===== config.mk =====
export PLATFORM = asap7
export DESIGN_NAME = fifo_wr_arbiter
export DESIGN_NICKNAME = d
export VERILOG_FILES = /design/src/rtl/fifo_wr_arbiter.sv
export SDC_FILE = /design/constraint.sdc
export NUM_CORES = 1
export LEC_CHECK = 0
export BUFFER_PORTS_ARGS = -buffer_cell BUFx2_ASAP7_75t_R
export CORE_MARGIN = 1
export CORE_UTILIZATION = 40
export CORNER = TC
export CTS_CLUSTER_DIAMETER = 8
export DETAILED_ROUTE_END_ITERATION = 8
export PLACE_DENSITY = 0.73
export SYNTH_ARGS = -nofsm -noshare
export SYNTH_HDL_FRONTEND = slang
export SYNTH_SLANG_ARGS = --single-unit

===== constraint.sdc =====
# times in ps, capacitances in fF
create_clock -name clk -period 560 [get_ports clk]
set_input_delay 112 -clock clk [delete_from_list [all_inputs] [get_ports clk]]
set_output_delay 112 -clock clk [all_outputs]
set_load 5 [all_outputs]

===== src/rtl/fifo_wr_arbiter.sv =====
// Round-robin arbiter sharing one synchronous-FIFO write port between N producers,
// with a reservation counter so grants never target a full FIFO. Option: FIFO_ARB_HIPRI_EN.
module fifo_wr_arbiter #(
    parameter int N     = 4,
    parameter int WIDTH = 8,
    parameter int DEPTH = 16
) (
    input  logic                         clk,
    input  logic                         rst,
    input  logic [N-1:0]                 req,
    input  logic [N*WIDTH-1:0]           req_data,
    output logic [N-1:0]                 gnt,
    output logic                         fifo_write_en,
    output logic [WIDTH-1:0]             fifo_data_in,
    input  logic                         fifo_read_en,
    input  logic                         fifo_full,
    input  logic                         fifo_empty,
    output logic [$clog2(DEPTH+1)-1:0]   level,
    output logic                         overflow_err
);

    localparam int LW = $clog2(DEPTH + 1);
    localparam int PW = (N > 1) ? $clog2(N) : 1;

    logic [PW-1:0]    ptr_r;
    logic [LW-1:0]    level_r;
    logic             write_en_r;
    logic [WIDTH-1:0] data_r;
    logic             overflow_r;

    logic             space_s;
    logic             found_s;
    logic [PW-1:0]    gidx_s;
    logic [PW-1:0]    ptr_nxt_s;
    logic [PW:0]      pick_s;
    logic [N-1:0]     gnt_s;
    logic             inc_s;
    logic             dec_s;

    // First requester at or after p, wrapping; returns {found, index}.
    function automatic logic [PW:0] rr_pick(input logic [N-1:0] r, input logic [PW-1:0] p);
        logic [PW:0] res;
        int          idx;
        res = '0;
        for (int k = 0; k < N; k++) begin
            idx = (int'(p) + k) % N;
            if (!res[PW] && r[idx]) begin
                res = {1'b1, PW'(idx)};
            end else begin
                res = res;
            end
        end
        return res;
    endfunction

    // Grant selection, pointer advance and level inc/dec qualifiers.
    always_comb begin
        space_s   = (level_r < LW'(DEPTH)) && !fifo_full;
        pick_s    = rr_pick(req, ptr_r);
        found_s   = 1'b0;
        gidx_s    = '0;
        gnt_s     = '0;
        ptr_nxt_s = ptr_r;
        if (space_s && !rst) begin
`ifdef FIFO_ARB_HIPRI_EN
            if (req[0]) begin
                found_s = 1'b1;
                gidx_s  = '0;
            end else begin
                found_s = pick_s[PW];
                gidx_s  = pick_s[PW-1:0];
            end
`else
            found_s = pick_s[PW];
            gidx_s  = pick_s[PW-1:0];
`endif
        end else begin
            found_s = 1'b0;
        end
        if (found_s) begin
            gnt_s = N'(1) << gidx_s;
`ifdef FIFO_ARB_HIPRI_EN
            // Requester 0 grants leave the rotation of 1..N-1 untouched.
            if (gidx_s == '0) begin
                ptr_nxt_s = ptr_r;
            end else if (gidx_s == PW'(N - 1)) begin
                ptr_nxt_s = '0;
            end else begin
                ptr_nxt_s = gidx_s + PW'(1);
            end
`else
            if (gidx_s == PW'(N - 1)) begin
                ptr_nxt_s = '0;
            end else begin
                ptr_nxt_s = gidx_s + PW'(1);
            end
`endif
        end else begin
            ptr_nxt_s = ptr_r;
        end
        inc_s = found_s;
        dec_s = fifo_read_en && !fifo_empty && (level_r != '0);
    end

    // Pointer, write stage, reservation level and sticky overflow flag.
    always_ff @(posedge clk or posedge rst) begin
        if (rst) begin
            ptr_r      <= '0;
            level_r    <= '0;
            write_en_r <= 1'b0;
            data_r     <= '0;
            overflow_r <= 1'b0;
        end else begin
            ptr_r      <= ptr_nxt_s;
            write_en_r <= inc_s;
            if (inc_s) begin
                data_r <= req_data[int'(gidx_s)*WIDTH +: WIDTH];
            end
            case ({inc_s, dec_s})
                2'b10:   level_r <= level_r + LW'(1);
                2'b01:   level_r <= level_r - LW'(1);
                default: level_r <= level_r;
            endcase
            if (write_en_r && fifo_full) begin
                overflow_r <= 1'b1;
            end
        end
    end

    assign gnt           = gnt_s;
    assign fifo_write_en = write_en_r;
    assign fifo_data_in  = data_r;
    assign level         = level_r;
    assign overflow_err  = overflow_r;

endmodule


===== asap7_excerpts/config.mk =====
# From asap7/config.mk (excerpt)
# The design's config.mk overrides what is set with ?=.
export DONT_USE_CELLS          = *x1p*_ASAP7* *xp*_ASAP7*
export DONT_USE_CELLS          += SDF* ICG*
export IO_PLACER_H             ?= M4
export IO_PLACER_V             ?= M5
export MIN_ROUTING_LAYER       ?= M2
export MIN_CLK_ROUTING_LAYER   ?= M4
export MAX_ROUTING_LAYER       ?= M7

===== asap7_excerpts/tech.lef =====
# From asap7/lef/asap7_tech_1x_201209.lef (excerpt)
LAYER M2
  TYPE ROUTING ;
  DIRECTION HORIZONTAL ;
  WIDTH 0.018 ;
  PITCH 0.045 0.036 ;
END M2
LAYER M3
  TYPE ROUTING ;
  DIRECTION VERTICAL ;
  PITCH 0.036 ;
  WIDTH 0.018 ;
END M3
LAYER M4
  TYPE ROUTING ;
  DIRECTION HORIZONTAL ;
  PITCH 0.048 ;
  WIDTH 0.024 ;
END M4
LAYER M5
  TYPE ROUTING ;
  DIRECTION VERTICAL ;
  PITCH 0.048 ;
  WIDTH 0.024 ;
END M5
LAYER M6
  TYPE ROUTING ;
  DIRECTION HORIZONTAL ;
  PITCH 0.064 ;
  WIDTH 0.032 ;
END M6
LAYER M7
  TYPE ROUTING ;
  DIRECTION VERTICAL ;
  PITCH 0.064 ;
  WIDTH 0.032 ;
  TYPE ROUTING ;
  DIRECTION VERTICAL ;
END M7
# From asap7/lef/asap7sc7p5t_28_R_1x_220121a.lef (excerpt)
SITE asap7sc7p5t
  CLASS CORE ;
  SIZE 0.054 BY 0.270 ;
END asap7sc7p5t

===== asap7_excerpts/setRC.tcl =====
# From asap7/setRC.tcl (excerpt)
# kohm/um and fF/um, for estimates until the routed wires are extracted.
set_layer_rc -layer M2 -resistance 4.62311E-02 -capacitance 1.84542E-01
set_layer_rc -layer M3 -resistance 3.63251E-02 -capacitance 1.53955E-01
set_layer_rc -layer M4 -resistance 2.03083E-02 -capacitance 1.89434E-01
set_layer_rc -layer M5 -resistance 1.93005E-02 -capacitance 1.71593E-01
set_layer_rc -layer M6 -resistance 1.18619E-02 -capacitance 1.76146E-01
set_layer_rc -layer M7 -resistance 1.25311E-02 -capacitance 1.47030E-01
set_wire_rc -signal -resistance 3.23151E-02 -capacitance 1.73323E-01
set_wire_rc -clock -resistance 5.13971E-02 -capacitance 1.44549E-01

===== asap7_excerpts/cells.lib =====
/* Excerpt of the cell library that the flow read, with its values unchanged. Cells: for some kinds
   of gate, the type with the most total area after synthesis of the first run. It also covers part
   of the worst setup path after synthesis of the first run. Delay tables are given for some arcs of
   that path, cut to the rows and columns near its slews and loads. Of an arc's conditions, only
   those that set its delay on the path are kept. Further tables are examples, with their first few
   index points only. Units and nominal conditions, the same in each file, are given once. Other
   cells, attributes and tables are omitted. */
/* asap7/lib/NLDM/asap7sc7p5t_AO_RVT_TT_nldm_211120.lib.gz */
library (asap7sc7p5t_AO_RVT_TT_nldm_211120) {
  delay_model : table_lookup;
  capacitive_load_unit (1,ff);
  leakage_power_unit : "1pW";
  time_unit : "1ps";
  voltage_unit : "1V";
  input_threshold_pct_fall : 50;
  input_threshold_pct_rise : 50;
  nom_temperature : 25;
  nom_voltage : 0.7;
  output_threshold_pct_fall : 50;
  output_threshold_pct_rise : 50;
  slew_lower_threshold_pct_fall : 10;
  slew_lower_threshold_pct_rise : 10;
  slew_upper_threshold_pct_fall : 90;
  slew_upper_threshold_pct_rise : 90;
  operating_conditions (PVT_0P7V_25C) {
    process : 1;
    temperature : 25;
    voltage : 0.7;
  }
  cell (AO221x1_ASAP7_75t_R) {
    area : 0.1458;
    leakage_power () {
      value : 116.07;
    }
    pin (Y) {
      direction : output;
      function : "(A1 * A2) + (B1 * B2) + (C)";
    }
    pin (A1) {
      direction : input;
      capacitance : 0.47191;
    }
    pin (A2) {
      direction : input;
      capacitance : 0.437606;
    }
    pin (B1) {
      direction : input;
      capacitance : 0.517836;
    }
    pin (B2) {
      direction : input;
      capacitance : 0.484954;
    }
    pin (C) {
      direction : input;
      capacitance : 0.481658;
    }
  }
}
/* asap7/lib/NLDM/asap7sc7p5t_INVBUF_RVT_TT_nldm_220122.lib.gz */
library (asap7sc7p5t_INVBUF_RVT_TT_nldm_211120) {
  lu_table_template (delay_template_7x7_x1) {
    variable_1 : input_net_transition;
    variable_2 : total_output_net_capacitance;
  }
  cell (INVx1_ASAP7_75t_R) {
    area : 0.04374;
    pin (Y) {
      direction : output;
      function : "!A";
      timing () {
        related_pin : "A";
        timing_sense : negative_unate;
        timing_type : combinational;
        cell_rise (delay_template_7x7_x1) {
          index_1 ("10, 20");
          index_2 ("1.44, 2.88, 5.76");
          values ( \
            "11.6159, 17.3129, 28.738", \
            "15.2686, 21.1646, 32.4575" \
          );
        }
      }
    }
    pin (A) {
      direction : input;
      capacitance : 0.619928;
    }
  }
}
/* asap7/lib/NLDM/asap7sc7p5t_OA_RVT_TT_nldm_211120.lib.gz */
library (asap7sc7p5t_OA_RVT_TT_nldm_211120) {
  cell (OA21x2_ASAP7_75t_R) {
    area : 0.10206;
    leakage_power () {
      value : 177.822;
    }
    pin (Y) {
      direction : output;
      function : "(A1 * B) + (A2 * B)";
    }
    pin (A1) {
      direction : input;
      capacitance : 0.554684;
    }
    pin (A2) {
      direction : input;
      capacitance : 0.584891;
    }
    pin (B) {
      direction : input;
      capacitance : 0.572654;
    }
  }
}
/* asap7/lib/NLDM/asap7sc7p5t_SEQ_RVT_TT_nldm_220123.lib */
library (asap7sc7p5t_SEQ_RVT_TT_nldm_220123) {
  power_lut_template (passive_power_template_7x1) {
    variable_1 : input_transition_time;
  }
  cell (DFFASRHQNx1_ASAP7_75t_R) {
    area : 0.37908;
    leakage_power () {
      value : 288.555;
    }
    pin (QN) {
      direction : output;
      function : "IQN";
    }
    pin (CLK) {
      direction : input;
      capacitance : 0.462899;
      internal_power () {
        when : "(!D * !RESETN * !SETN * !QN)";
        rise_power (passive_power_template_7x1) {
          index_1 ("5, 10");
          values ( \
            "0.267014, 0.264108" \
          );
        }
      }
    }
    pin (D) {
      direction : input;
      capacitance : 0.561679;
    }
    pin (RESETN) {
      direction : input;
      capacitance : 0.73979;
    }
    pin (SETN) {
      direction : input;
      capacitance : 1.07945;
    }
    ff (IQN,IQNN) {
      clear : "!SETN";
      clocked_on : "CLK";
      next_state : "!D";
      preset : "!RESETN";
    }
  }
}
/* asap7/lib/NLDM/asap7sc7p5t_SIMPLE_RVT_TT_nldm_211120.lib.gz */
library (asap7sc7p5t_SIMPLE_RVT_TT_nldm_211120) {
  lu_table_template (delay_template_7x7_x1) {
    variable_1 : input_net_transition;
    variable_2 : total_output_net_capacitance;
  }
  cell (FAx1_ASAP7_75t_R) {
    area : 0.20412;
    pin (CON) {
      direction : output;
      function : "(!A * !B) + (!A * !CI) + (!B * !CI)";
      timing () {
        related_pin : "CI";
        timing_sense : negative_unate;
        timing_type : combinational;
        when : "(A * !B)";
        cell_fall (delay_template_7x7_x1) {
          index_1 ("10, 20, 40");
          index_2 ("1.44, 2.88, 5.76");
          values ( \
            "20.0678, 28.4641, 45.1133", \
            "23.1991, 31.6901, 48.2413", \
            "29.6789, 38.1638, 54.9147" \
          );
        }
      }
    }
    pin (SN) {
      direction : output;
      function : "(A * B * !CI) + (A * !B * CI) + (!A * B * CI) + (!A * !B * !CI)";
    }
    pin (A) {
      direction : input;
      capacitance : 1.82696;
    }
    pin (B) {
      direction : input;
      capacitance : 1.99671;
    }
    pin (CI) {
      direction : input;
      capacitance : 1.49446;
    }
  }
  cell (NAND3x1_ASAP7_75t_R) {
    area : 0.16038;
    pin (Y) {
      direction : output;
      function : "(!A) + (!B) + (!C)";
      timing () {
        related_pin : "C";
        timing_sense : negative_unate;
        timing_type : combinational;
        cell_rise (delay_template_7x7_x1) {
          index_1 ("10, 20");
          index_2 ("1.44, 2.88, 5.76, 11.52");
          values ( \
            "19.0814, 24.9986, 36.5961, 59.5413", \
            "22.6392, 28.6298, 40.2917, 63.1723" \
          );
        }
      }
    }
    pin (A) {
      direction : input;
      capacitance : 1.29358;
    }
    pin (B) {
      direction : input;
      capacitance : 1.26033;
    }
    pin (C) {
      direction : input;
      capacitance : 1.208;
    }
  }
  cell (OR2x2_ASAP7_75t_R) {
    area : 0.08748;
    pin (Y) {
      direction : output;
      function : "(A) + (B)";
      timing () {
        related_pin : "A";
        timing_sense : positive_unate;
        timing_type : combinational;
        cell_fall (delay_template_7x7_x1) {
          index_1 ("20, 40");
          index_2 ("1.44, 2.88");
          values ( \
            "27.2694, 30.695", \
            "31.9169, 35.3714" \
          );
        }
      }
    }
    pin (A) {
      direction : input;
      capacitance : 0.506717;
    }
    pin (B) {
      direction : input;
      capacitance : 0.520764;
    }
  }
  cell (OR4x1_ASAP7_75t_R) {
    area : 0.10206;
    leakage_power () {
      value : 88.8269;
    }
    pin (Y) {
      direction : output;
      function : "(A) + (B) + (C) + (D)";
    }
    pin (A) {
      direction : input;
      capacitance : 0.596175;
    }
    pin (B) {
      direction : input;
      capacitance : 0.551855;
    }
    pin (C) {
      direction : input;
      capacitance : 0.547777;
    }
    pin (D) {
      direction : input;
      capacitance : 0.567232;
    }
  }
  cell (XNOR2x2_ASAP7_75t_R) {
    area : 0.16038;
    pin (Y) {
      direction : output;
      function : "(A * B) + (!A * !B)";
      timing () {
        related_pin : "B";
        timing_sense : negative_unate;
        timing_type : combinational;
        when : "!A";
        cell_fall (delay_template_7x7_x1) {
          index_1 ("10, 20");
          index_2 ("1.44, 2.88");
          values ( \
            "35.6131, 39.2336", \
            "38.2382, 41.883" \
          );
        }
      }
    }
    pin (A) {
      direction : input;
      capacitance : 0.972655;
    }
    pin (B) {
      direction : input;
      capacitance : 0.940348;
    }
  }
}

### The excerpt's cells in the synthesized netlist of the first run

Instances and area:

| cell | number | area of all instances (um^2) |
|---|---|---|
| DFFASRHQNx1 | 17 | 6.444 |
| OA21x2 | 21 | 2.143 |
| OR4x1 | 13 | 1.327 |
| AO221x1 | 9 | 1.312 |
| INVx1 | 27 | 1.181 |
| XNOR2x2 | 3 | 0.481 |
| FAx1 | 2 | 0.408 |
| OR2x2 | 2 | 0.175 |
| NAND3x1 | 1 | 0.160 |
| types not in the excerpt (21) | 55 | 5.832 |
| all cells | 150 | 19.464 |

### Worst setup path after synthesis of the first run, arc by arc

OpenSTA, ideal clock, no wires.

| start of the path | value |
|---|---|
| kind | in2reg |
| arrival at the input port | 112.0 ps |

Arc by arc:

| cell | arc | edge in and out | input slew (ps) | load (fF) | arc delay (ps) |
|---|---|---|---|---|---|
| OR4x1 | D to Y | fall to fall | 0.0 | 1.15 | 38.1 |
| NAND3x1 | C to Y | fall to rise | 17.1 | 3.23 | 29.0 |
| INVx1 | A to Y | rise to fall | 41.5 | 2.15 | 21.4 |
| OR2x2 | A to Y | fall to fall | 23.9 | 0.63 | 26.2 |
| BUFx3 | A to Y | fall to fall | 9.0 | 3.16 | 20.6 |
| INVx1 | A to Y | fall to rise | 11.9 | 1.49 | 12.5 |
| FAx1 | CI to CON | rise to fall | 16.4 | 2.58 | 28.8 |
| FAx1 | CI to CON | fall to rise | 53.8 | 1.55 | 40.4 |
| AND3x1 | A to Y | rise to rise | 55.3 | 0.56 | 32.6 |
| AO21x1 | B to Y | rise to rise | 12.6 | 0.94 | 17.2 |
| XNOR2x2 | B to Y | rise to fall | 13.5 | 0.56 | 34.3 |

| at the end point | value |
|---|---|
| data arrival time | 413.2 ps |
| data required time | 551.4 ps |
| slack | 138.2 ps |

==> out/qor.yml, run 1 <==
status: "complete, no violations"
wl_m2_um: 173
highest_layer: "M5"
nets: 265
synth_seq_area_share_pct: 33.1
fmax_mhz: 2110
drtPass1Iterations: 4
diodes: 0
wl_per_cell_um: 1.72
grt_max_degree: 20
drive_gt1_share_pct: 44.3
synth_comb_area_leader: "compound AO/OA/AOI/OAI gates"
skew_ps: 5.27
setup_viol: 0
rows: 25
cp_max_fo: 19
netlist_area_um2: 19.5
io_buffers: 59
hold_buffers: 0
startpoint_type: "flop"
drtIter0Drc: 78
final_cells: 271
synth_adder_area_share_pct: 2.10
cts_setup_buffers: 0
peakVddDrop_mv: 2.14
layout_min_cycle_time_ps: 474
cts_tree: "built"
fin_tns_setup_ps: 0
core-area_um2: 46.7
leakage_nw: 17.1
place_area_um2: 25.0
worst_pin_slew_ps: 154
drv_cap: 0
initial_utilization_pct: 41.7
cp.arrival_ps: 362
route.m4.wl_um: 56
grtUsageTotal_pct: 7.13
ios: 60
dieArea_um2: 80.6
critPathKind: "reg -> out"
cts_resized: 0
hold_viol: 0
via_per_inst: 6.30
maxSlewViolCount: 0
drt-total-wl_um: 467
avgSynthCellArea_um2: 0.130
cp-end-kind: "output pin"
cts_sinks: 17
synthSimpleGateAreaFrac_pct: 21.7
synth-compound-area-share_pct: 27.6
ctsRootBufferMaster: "BUFx2"
fin_crit_sh_pct: 84.7
synthDistinctLibCells: 30
syn_inst: 150
synth-async-reset-ratio_pct: 100
p_per_area_nw_per_um2: 9600
synth_xor_xnor_area_share_pct: 3.37
grt_overflow: 0
holdWs_ps: 66.5
grt_pass1_wl_um: 714
synth_warnings: 1
drc: 0
final_antenna_net_count: 0
clkTransAtPathRegs_ps: 34
numCtsBuffers: 3
chipWidth_um: 8.98
num-fill-cells: 262
place_congestion: 0.525
synth-main-ff-cell: "DFFASRHQNx1"
fin_util_pct: 54.4
cts_buffer_depth: 2
fp.dieH_um: 8.98
cts_max_level: 1
insertion_delay_ps: 46
cp.required_ps: 448
dp_hpwl_um: 367
hold_path_class: "reg -> reg"
dp.cells: 267
rsz0062_at_grt: "false"
relSlewSlack_pct: 51.9
grt_pass1_vias: 1613
area_delta_synth_final_pct: 30.4
stdcell_area_um2: 25.4
wl_m3_um: 213
ys_ff_latch: 17
vias: 1707
==> logic make-up (layout without fill, tap and decap cells) <==
| group | after synthesis | count (layout) |
|---|---|---|
| flops | 17 | 17 |
| simple gates | 43 | 43 |
| fa+ha+maj | 2 | 2 |
| buf+inv | 37 | 92 |
| compound gates | 46 | 46 |
| xor+xnor | 4 | 4 |
| other cells | 1 | 17 |
==> flip-flops by register name, indices dropped and copies added (netlist names) <==
name / cells
fifo_data_in: 8
fifo_write_en: 1
level: 5
overflow_err: 1
ptr_r: 2
==> power by group <==
part / internal [mW] / switching, mW / leakage (nW)
clock network: 0.0130 / 0.0121 / 0.512
logic: 0.0598 / 0.0842 / 13.5
registers: 0.0605 / 0.0140 / 3.07
total: 0.133 / 0.110 / 17.1
==> critical path: stages (launching register included) <==
cell and delay (ps):
DFFASRHQNx1 91, AND2x2 34, OA21x2 26, AO221x1 72, OR2x2 46, AND3x1 19, BUFx2 27
==> per-layer routing <==
layer,vias to the layer above,GRT usage [%]
M1,657,-
M2,890,15.8
M3,132,13.8
M4,28,2.73
M5,0,2.53
M6,0,0
M7,-,0
==> synth_stat cells, types with 3 or more instances <==
library cell / count / share of area (%)
OR3x1: 4 / 1.8
AO21x1: 3 / 1.3
AND3x1: 6 / 2.7
XNOR2x2: 3 / 2.5
OA21x2: 21 / 11
BUFx2: 4 / 1.5
AND2x2: 4 / 1.8
DFFASRHQNx1: 17 / 33
OR4x1: 13 / 6.8
AOI21x1: 3 / 1.8
AO32x1: 8 / 4.8
INVx1: 27 / 6.1
NAND2x1: 3 / 1.3
AO221x1: 9 / 6.7
NOR2x1: 5 / 2.2
==> path summary, 6_finish.rpt <==
kind | from | to | slack, ps | cells after the start
min reg2reg | fifo_data_in[6] | fifo_data_in[6] | 67 | 2
max | ptr_r[1] | gnt[0] | 86 | 6
min | fifo_data_in[6] | fifo_data_in[6] | 67 | 2
max reg2reg | level[2] | level[3] | 165 | 9
min in group asynchronous | rst | level[0] | 103 | 2
max in group asynchronous | rst | fifo_data_in[4] | 425 | 2
==> cells in the final DEF, fill, tap and decap left out, types with 2 or more instances in the layout <==
cell / netlist / routed
BUFx2: 4 / 62
INVx1: 27 / 27
OA21x2: 21 / 21
DFFASRHQNx1: 17 / 17
TIEHIx1: 1 / 17
OR4x1: 13 / 13
AO221x1: 9 / 9
AO32x1: 8 / 8
AND3x1: 6 / 6
NOR2x1: 5 / 5
OR3x1: 4 / 4
AND2x2: 4 / 4
AO21x1: 3 / 3
XNOR2x2: 3 / 3
NAND2x1: 3 / 3
AOI21x1: 3 / 3
OR2x2: 2 / 2
NOR3x1: 2 / 2
FAx1: 2 / 2
BUFx3: 2 / 2
==> area by class of cell <==
class | count | area [um^2] | share of cell area [%]
inverter | 27 | 1.18 | 4.65
sequential | 17 | 6.44 | 25.4
clock buffer | 4 | 0.423 | 1.67
tie | 17 | 0.744 | 2.93
multi-input combinational | 95 | 10.7 | 42.0
timing repair buffer | 61 | 4.48 | 17.6
tap | 50 | 1.46 | 5.74
==> per-stage QoR <==
| stage | setup slack, ps | power (mW) |
|---|---|---|
| finish | 85.5 | 0.244 |
| global route | 73.0 | 0.253 |
| CTS | 86.1 | 0.245 |
| detailed placement | 97.1 | 0.220 |
| global placement | 99.3 | 0.219 |
| floorplan | 138 | 0.198 |
(Power assumes the default switching activity.)
==> run 2: changes to the inputs <==
--- a/config.mk
+++ b/config.mk
@@ -11,7 +11,7 @@
 export CORNER = TC
 export CTS_CLUSTER_DIAMETER = 8
 export DETAILED_ROUTE_END_ITERATION = 8
-export PLACE_DENSITY = 0.73
+export PLACE_DENSITY = 0.76
 export SYNTH_ARGS = -nofsm -noshare
 export SYNTH_HDL_FRONTEND = slang
 export SYNTH_SLANG_ARGS = --single-unit
==> constraint.sdc (replaced) <==
# times in ps, capacitances in fF
create_clock -name clk -period 400 [get_ports clk]
set_input_delay 80 -clock clk [delete_from_list [all_inputs] [get_ports clk]]
set_output_delay 80 -clock clk [all_outputs]
set_load 5 [all_outputs]
==> out/qor.yml, run 2 (synthesized netlist as in run 1, its figures left out) <==
rr_worst_depth: 9  # unchanged
chipWidth_um: 8.98  # unchanged
num-fill-cells: 281  # +7.3%
rsz0062_at_grt: "false"
core-area_um2: 46.7  # unchanged
vias: 1768  # +3.6%
fin_tns_setup_ps: 0  # unchanged
place_area_um2: 25.8  # +3.5%
worst_pin_slew_ps: 152  # -2.38 ps
grt_max_degree: 18  # -10%
cp.arrival_ps: 310  # -52 ps
startpoint_type: "flop"
drive_gt1_share_pct: 47.9  # +3.5 points
area_delta_synth_final_pct: 35.7
status: "complete, no violations"
drtIter0Drc: 44  # -44%
most-common-layout-cells: "BUFx2, INVx1, OA21x2, DFFASRHQNx1, TIEHIx1"
fmax_mhz: 2560
largest_reg_flops: 8  # unchanged
initial_utilization_pct: 41.7  # unchanged
cts_max_level: 1  # unchanged
place_ws_ps: 14.6  # -82.4 ps
final_common_cell: "BUFx2"
fin_crit_sh_pct: 97.6
drt-total-wl_um: 486  # +4.1%
drc: 0  # unchanged
setup_viol: 0  # unchanged
skew_ps: 4.68  # -0.588 ps
grtUsageTotal_pct: 7.49  # +0.36 points
io_buffers: 59  # unchanged
insertion_delay_ps: 46  # about the same
cts_sinks: 17  # unchanged
hold_viol: 0  # unchanged
fp.dieH_um: 8.98  # unchanged
final_antenna_net_count: 0  # unchanged
hold_path_class: "in -> reg"
dieArea_um2: 80.6  # unchanged
wl_per_cell_um: 1.71  # -0.70%
hp-start: "fifo_full"
hold_buffers: 0  # unchanged
critPathKind: "reg -> out"
stdcell_area_um2: 26.4  # +4.0%
whs_endpoint: "overflow_err"
rr_endpoint: "level[3]"
numCtsBuffers: 3  # unchanged
ios: 60  # unchanged
cts_tree: "built"
grt_pass1_vias: 1659  # +2.9%
maxSlewViolCount: 0  # unchanged
peakVddDrop_mv: 1.97  # -7.7%
cts_buffer_depth: 2  # unchanged
dp_hpwl_um: 383  # +4.4%
leakage_nw: 18.4  # +7.8%
grt_overflow: 0  # unchanged
grt_pass1_wl_um: 733  # +2.7%
rrSetupSlack_ps: 24  # -140 ps
r2r-start: "level[4]"
drv_cap: 0  # unchanged
cp-end-kind: "output pin"
via_per_inst: 6.23  # -1.2%
layout_min_cycle_time_ps: 390
diodes: 0  # unchanged
place_congestion: 0.526  # +0.25%
cp_max_fo: 7  # -12
drtPass1Iterations: 3  # -1
min_path_cells: 2  # unchanged
rows: 25  # unchanged
ctsRootBufferMaster: "BUFx2"
setup_slack_ps: 9.58  # -75.9 ps
cp.required_ps: 320  # -128 ps
clkTransAtPathRegs_ps: 33  # -2 ps
p_per_area_nw_per_um2: 13300  # +38%
nets: 278  # +4.9%
relSlewSlack_pct: 52.6  # +0.74 points
[run 2: changes by cell type in the layout (fill, tap and decap cells not counted)]
cell     change
AO221x1      -1
BUFx10       -1
AO221x2      +1
BUFx2        +1
BUFx3       +13
[run 2: where the power goes]
part	internal (mW)	total (mW)	leakage, nW	switching, mW
clock	0.0102	0.0266	0.273	0.0164
combinational	0.0974	0.222	15.1	0.125
sequential	0.0847	0.101	3.07	0.0162
[run 2: area by class of cell]
type	instances	area, um^2	area share (%)
clock buffer	4	0.292	1.10
inverter	27	1.18	4.47
multi-input combinational	95	10.7	40.4
sequential	17	6.44	24.4
tap	50	1.46	5.52
tie	17	0.744	2.82
timing repair buffer	74	5.61	21.3
[run 2: per-stage QoR]
step	utilization (%)	total power [mW]	hold WS, ps	instances
final	56.6	0.350	55.8	284
after detailed placement	55.4	0.319	68.1	277
after CTS	56.4	0.349	54.9	283
after floorplan	-	0.277	71.8	166
after global routing	56.6	0.362	54.3	284
after global placement	55.4	0.317	67.7	277
[run 2: worst max-delay path by stage]
stage | start | endpoint | slack [ps] | cells past startpoint
2_1_floorplan | req[2] | level[3] | 10 | 11
3_3_place_gp | req[2] | level[3] | 21 | 11
4_1_cts | ptr_r[1] | gnt[0] | 6 | 6
5_1_grt | ptr_r[1] | gnt[0] | 1 | 6
6_report | ptr_r[1] | gnt[0] | 10 | 6
3_5_place_dp | req[2] | level[3] | 15 | 11
[run 2: timing repair]
action,4_1_cts,5_1_grt
setup buffers,2,1
endpoints found under the hold margin,0,0
pin swaps,0,1
gates resized for setup,0,1
setup endpoints to repair,1,2
[run 2: worst max-delay path: stages (launching register included)]
cell,delay (ps)
DFFASRHQNx1,85
AND2x2,34
OA21x2,26
AO221x2,44
OR2x2,30
AND3x1,17
BUFx2,27
[run 2: routing by layer]
layer  global-route usage, %  up-vias  wire, um  share of wire, %
M2                      16.6      919       171                35
M5                      3.96        0        32               6.6
M4                      2.20       29        63                13
M1                         -      684         -                 -
M3                      14.0      136       218                45
M6                         0        0         0                 0
M7                         0        -         0                 0
==> run 3: changes to the inputs <==
==> constraint.sdc (replaced) <==
# times in ps, capacitances in fF
create_clock -name clk -period 400 [get_ports clk]
set_input_delay 80 -clock clk [delete_from_list [all_inputs] [get_ports clk]]
set_output_delay 80 -clock clk [all_outputs]
set_load 2 [all_outputs]
==> out/qor.yml, run 3 (synthesized netlist as in run 1, its figures left out) <==
fmax_mhz: 2550  # -0.41%
r2r-start: "level[4]"
grt_overflow: 0  # unchanged
leakage_nw: 18.3  # -0.96%
dp.cells: 276  # -0.36%
wl_per_cell_um: 1.73  # +1.0%
hold_buffers: 0  # unchanged
drtPass1Iterations: 4  # +1
cts_tree: "built"
startpoint_type: "flop"
worst_pin_slew_ps: 151  # -0.922 ps
pwr-share-seq_pct: 31.5  # +2.7 points
rows: 25  # unchanged
initial_utilization_pct: 41.7  # unchanged
maxSlewViolCount: 0  # unchanged
p_per_area_nw_per_um2: 12400  # -6.8%
num-fill-cells: 268  # -4.6%
vias: 1781  # +0.74%
highest_layer: "M5"
rr_worst_depth: 9  # unchanged
numCtsBuffers: 3  # unchanged
place_ws_ps: 16.0  # +1.40 ps
min_path_cells: 2  # unchanged
layout_min_cycle_time_ps: 392  # +1.62 ps
power.total_mw: 0.323  # -7.6%
fin_crit_sh_pct: 98.0  # +0.40 points
cts_buffer_depth: 2  # unchanged
place_congestion: 0.534  # +1.4%
power_switching_mw: 0.130  # -17%
grt_max_degree: 18  # unchanged
wl_m3_um: 222  # +1.8%
ios: 60  # unchanged
area_delta_synth_final_pct: 34.5
cts_max_level: 1  # unchanged
cp.arrival_ps: 312  # +2 ps
wl_m2_um: 166  # -2.9%
ctsRootBufferMaster: "BUFx2"
multiInputGateArea_um2: 10.7  # unchanged
final_antenna_net_count: 0  # unchanged
drt-total-wl_um: 484  # -0.41%
drtIter0Drc: 41  # -6.8%
combPwrFrac_pct: 57.8  # -5.8 points
hold_path_class: "in -> reg"
critPathKind: "reg -> out"
final_cells: 280  # -1.4%
cts_sinks: 17  # unchanged
cp_max_fo: 8  # +1
nets: 274  # -1.4%
diodes: 0  # unchanged
core-area_um2: 46.7  # unchanged
cp.required_ps: 320  # about the same
via_per_inst: 6.36  # +2.2%
pwr-share-clk_pct: 10.7  # +3.1 points
status: "complete, no violations"
dieArea_um2: 80.6  # unchanged
rsz0062_at_grt: "false"
chipWidth_um: 8.98  # unchanged
relSlewSlack_pct: 52.9  # +0.29 points
hold_viol: 0  # unchanged
largest_reg_flops: 8  # unchanged
drive_gt1_share_pct: 47.0  # -0.91 points
dp_hpwl_um: 387  # +0.99%
rrSetupSlack_ps: 29  # +5 ps
fin_tns_setup_ps: 0  # unchanged
final_common_cell: "BUFx2"
clkTransAtPathRegs_ps: 32  # about the same
cts_setup_buffers: 0  # -2
grt_pass1_wl_um: 742  # +1.2%
setup_slack_ps: 7.97  # -1.62 ps
rr_endpoint: "level[3]"
peakVddDrop_mv: 2.29  # +16%
most-common-layout-cells: "BUFx2, INVx1, OA21x2, DFFASRHQNx1, TIEHIx1"
fp.dieH_um: 8.98  # unchanged
io_buffers: 59  # unchanged
switching_share_pct: 40.3  # -4.7 points
seqCellArea_um2: 6.44  # unchanged
route.m4.wl_um: 67  # +6.3%
drv_cap: 0  # unchanged
cell_internal_pwr_mw: 0.193  # +0.34%
setup_viol: 0  # unchanged
drc: 0  # unchanged
fin_util_pct: 56.1  # -0.47 points
cp-end-kind: "output pin"
insertion_delay_ps: 45  # about the same
whs_endpoint: "overflow_err"
hp-start: "fifo_full"
grtUsageTotal_pct: 7.49  # about the same
grt_pass1_vias: 1655  # -0.24%
skew_ps: 3.74  # -0.943 ps
==> run 3: how the worst max path moves through the flow <==
stage / startpoint / to / slack (ps) / depth (start not counted)
floorplan: req[2] / level[3] / 12 / 11
global route: ptr_r[1] / gnt[0] / 2 / 6
global placement: req[2] / level[3] / 21 / 11
CTS: ptr_r[1] / gnt[0] / 5 / 6
finish: ptr_r[1] / gnt[0] / 8 / 6
detailed placement: req[2] / level[3] / 16 / 11
==> run 3: critical path: stages, from the launching register on <==
cell	delay [ps]
DFFASRHQNx1	90
AND2x2	34
OA21x2	26
AO221x2	45
OR2x2	31
AND3x1	18
BUFx2	22
==> run 3: through the flow <==
stage	instance area (um^2)	hold WS [ps]
CTS	26.2	52.0
detailed placement	25.7	67.7
floorplan	20.2	71.8
global route	26.2	51.8
global placement	25.7	67.9
finish	26.2	53.1
==> run 3: area by class of cell <==
cell class | instances | share of cell area (%)
tie | 17 | 2.84
multi-input combinational | 95 | 40.8
sequential | 17 | 24.6
tap | 50 | 5.57
inverter | 27 | 4.51
clock buffer | 4 | 1.61
timing repair buffer | 70 | 20.1
==> run 3: per-layer routing <==
| metal | vias to the layer above | global-route usage, % |
|---|---|---|
| M4 | 29 | 2.20 |
| M1 | 676 | - |
| M5 | 0 | 3.35 |
| M3 | 139 | 14.7 |
| M6 | 0 | 0 |
| M7 | - | 0 |
| M2 | 937 | 16.3 |
==> run 3: timing repair <==
action / CTS / global route
resized for setup: 0 / 1
endpoints found under the setup margin: 0 / 1
endpoints found under the hold margin: 0 / 0
==> run 3: power by group through the flow <==
| stage | Clock [mW] | Combinational, mW | Sequential [mW] |
|---|---|---|---|
| after global placement | 0 | 0.186 | 0.103 |
| after CTS | 0.0352 | 0.187 | 0.102 |
| after global routing | 0.0362 | 0.196 | 0.104 |
| final | 0.0347 | 0.187 | 0.102 |
| after detailed placement | 0 | 0.187 | 0.104 |
| after floorplan | 0 | 0.151 | 0.101 |
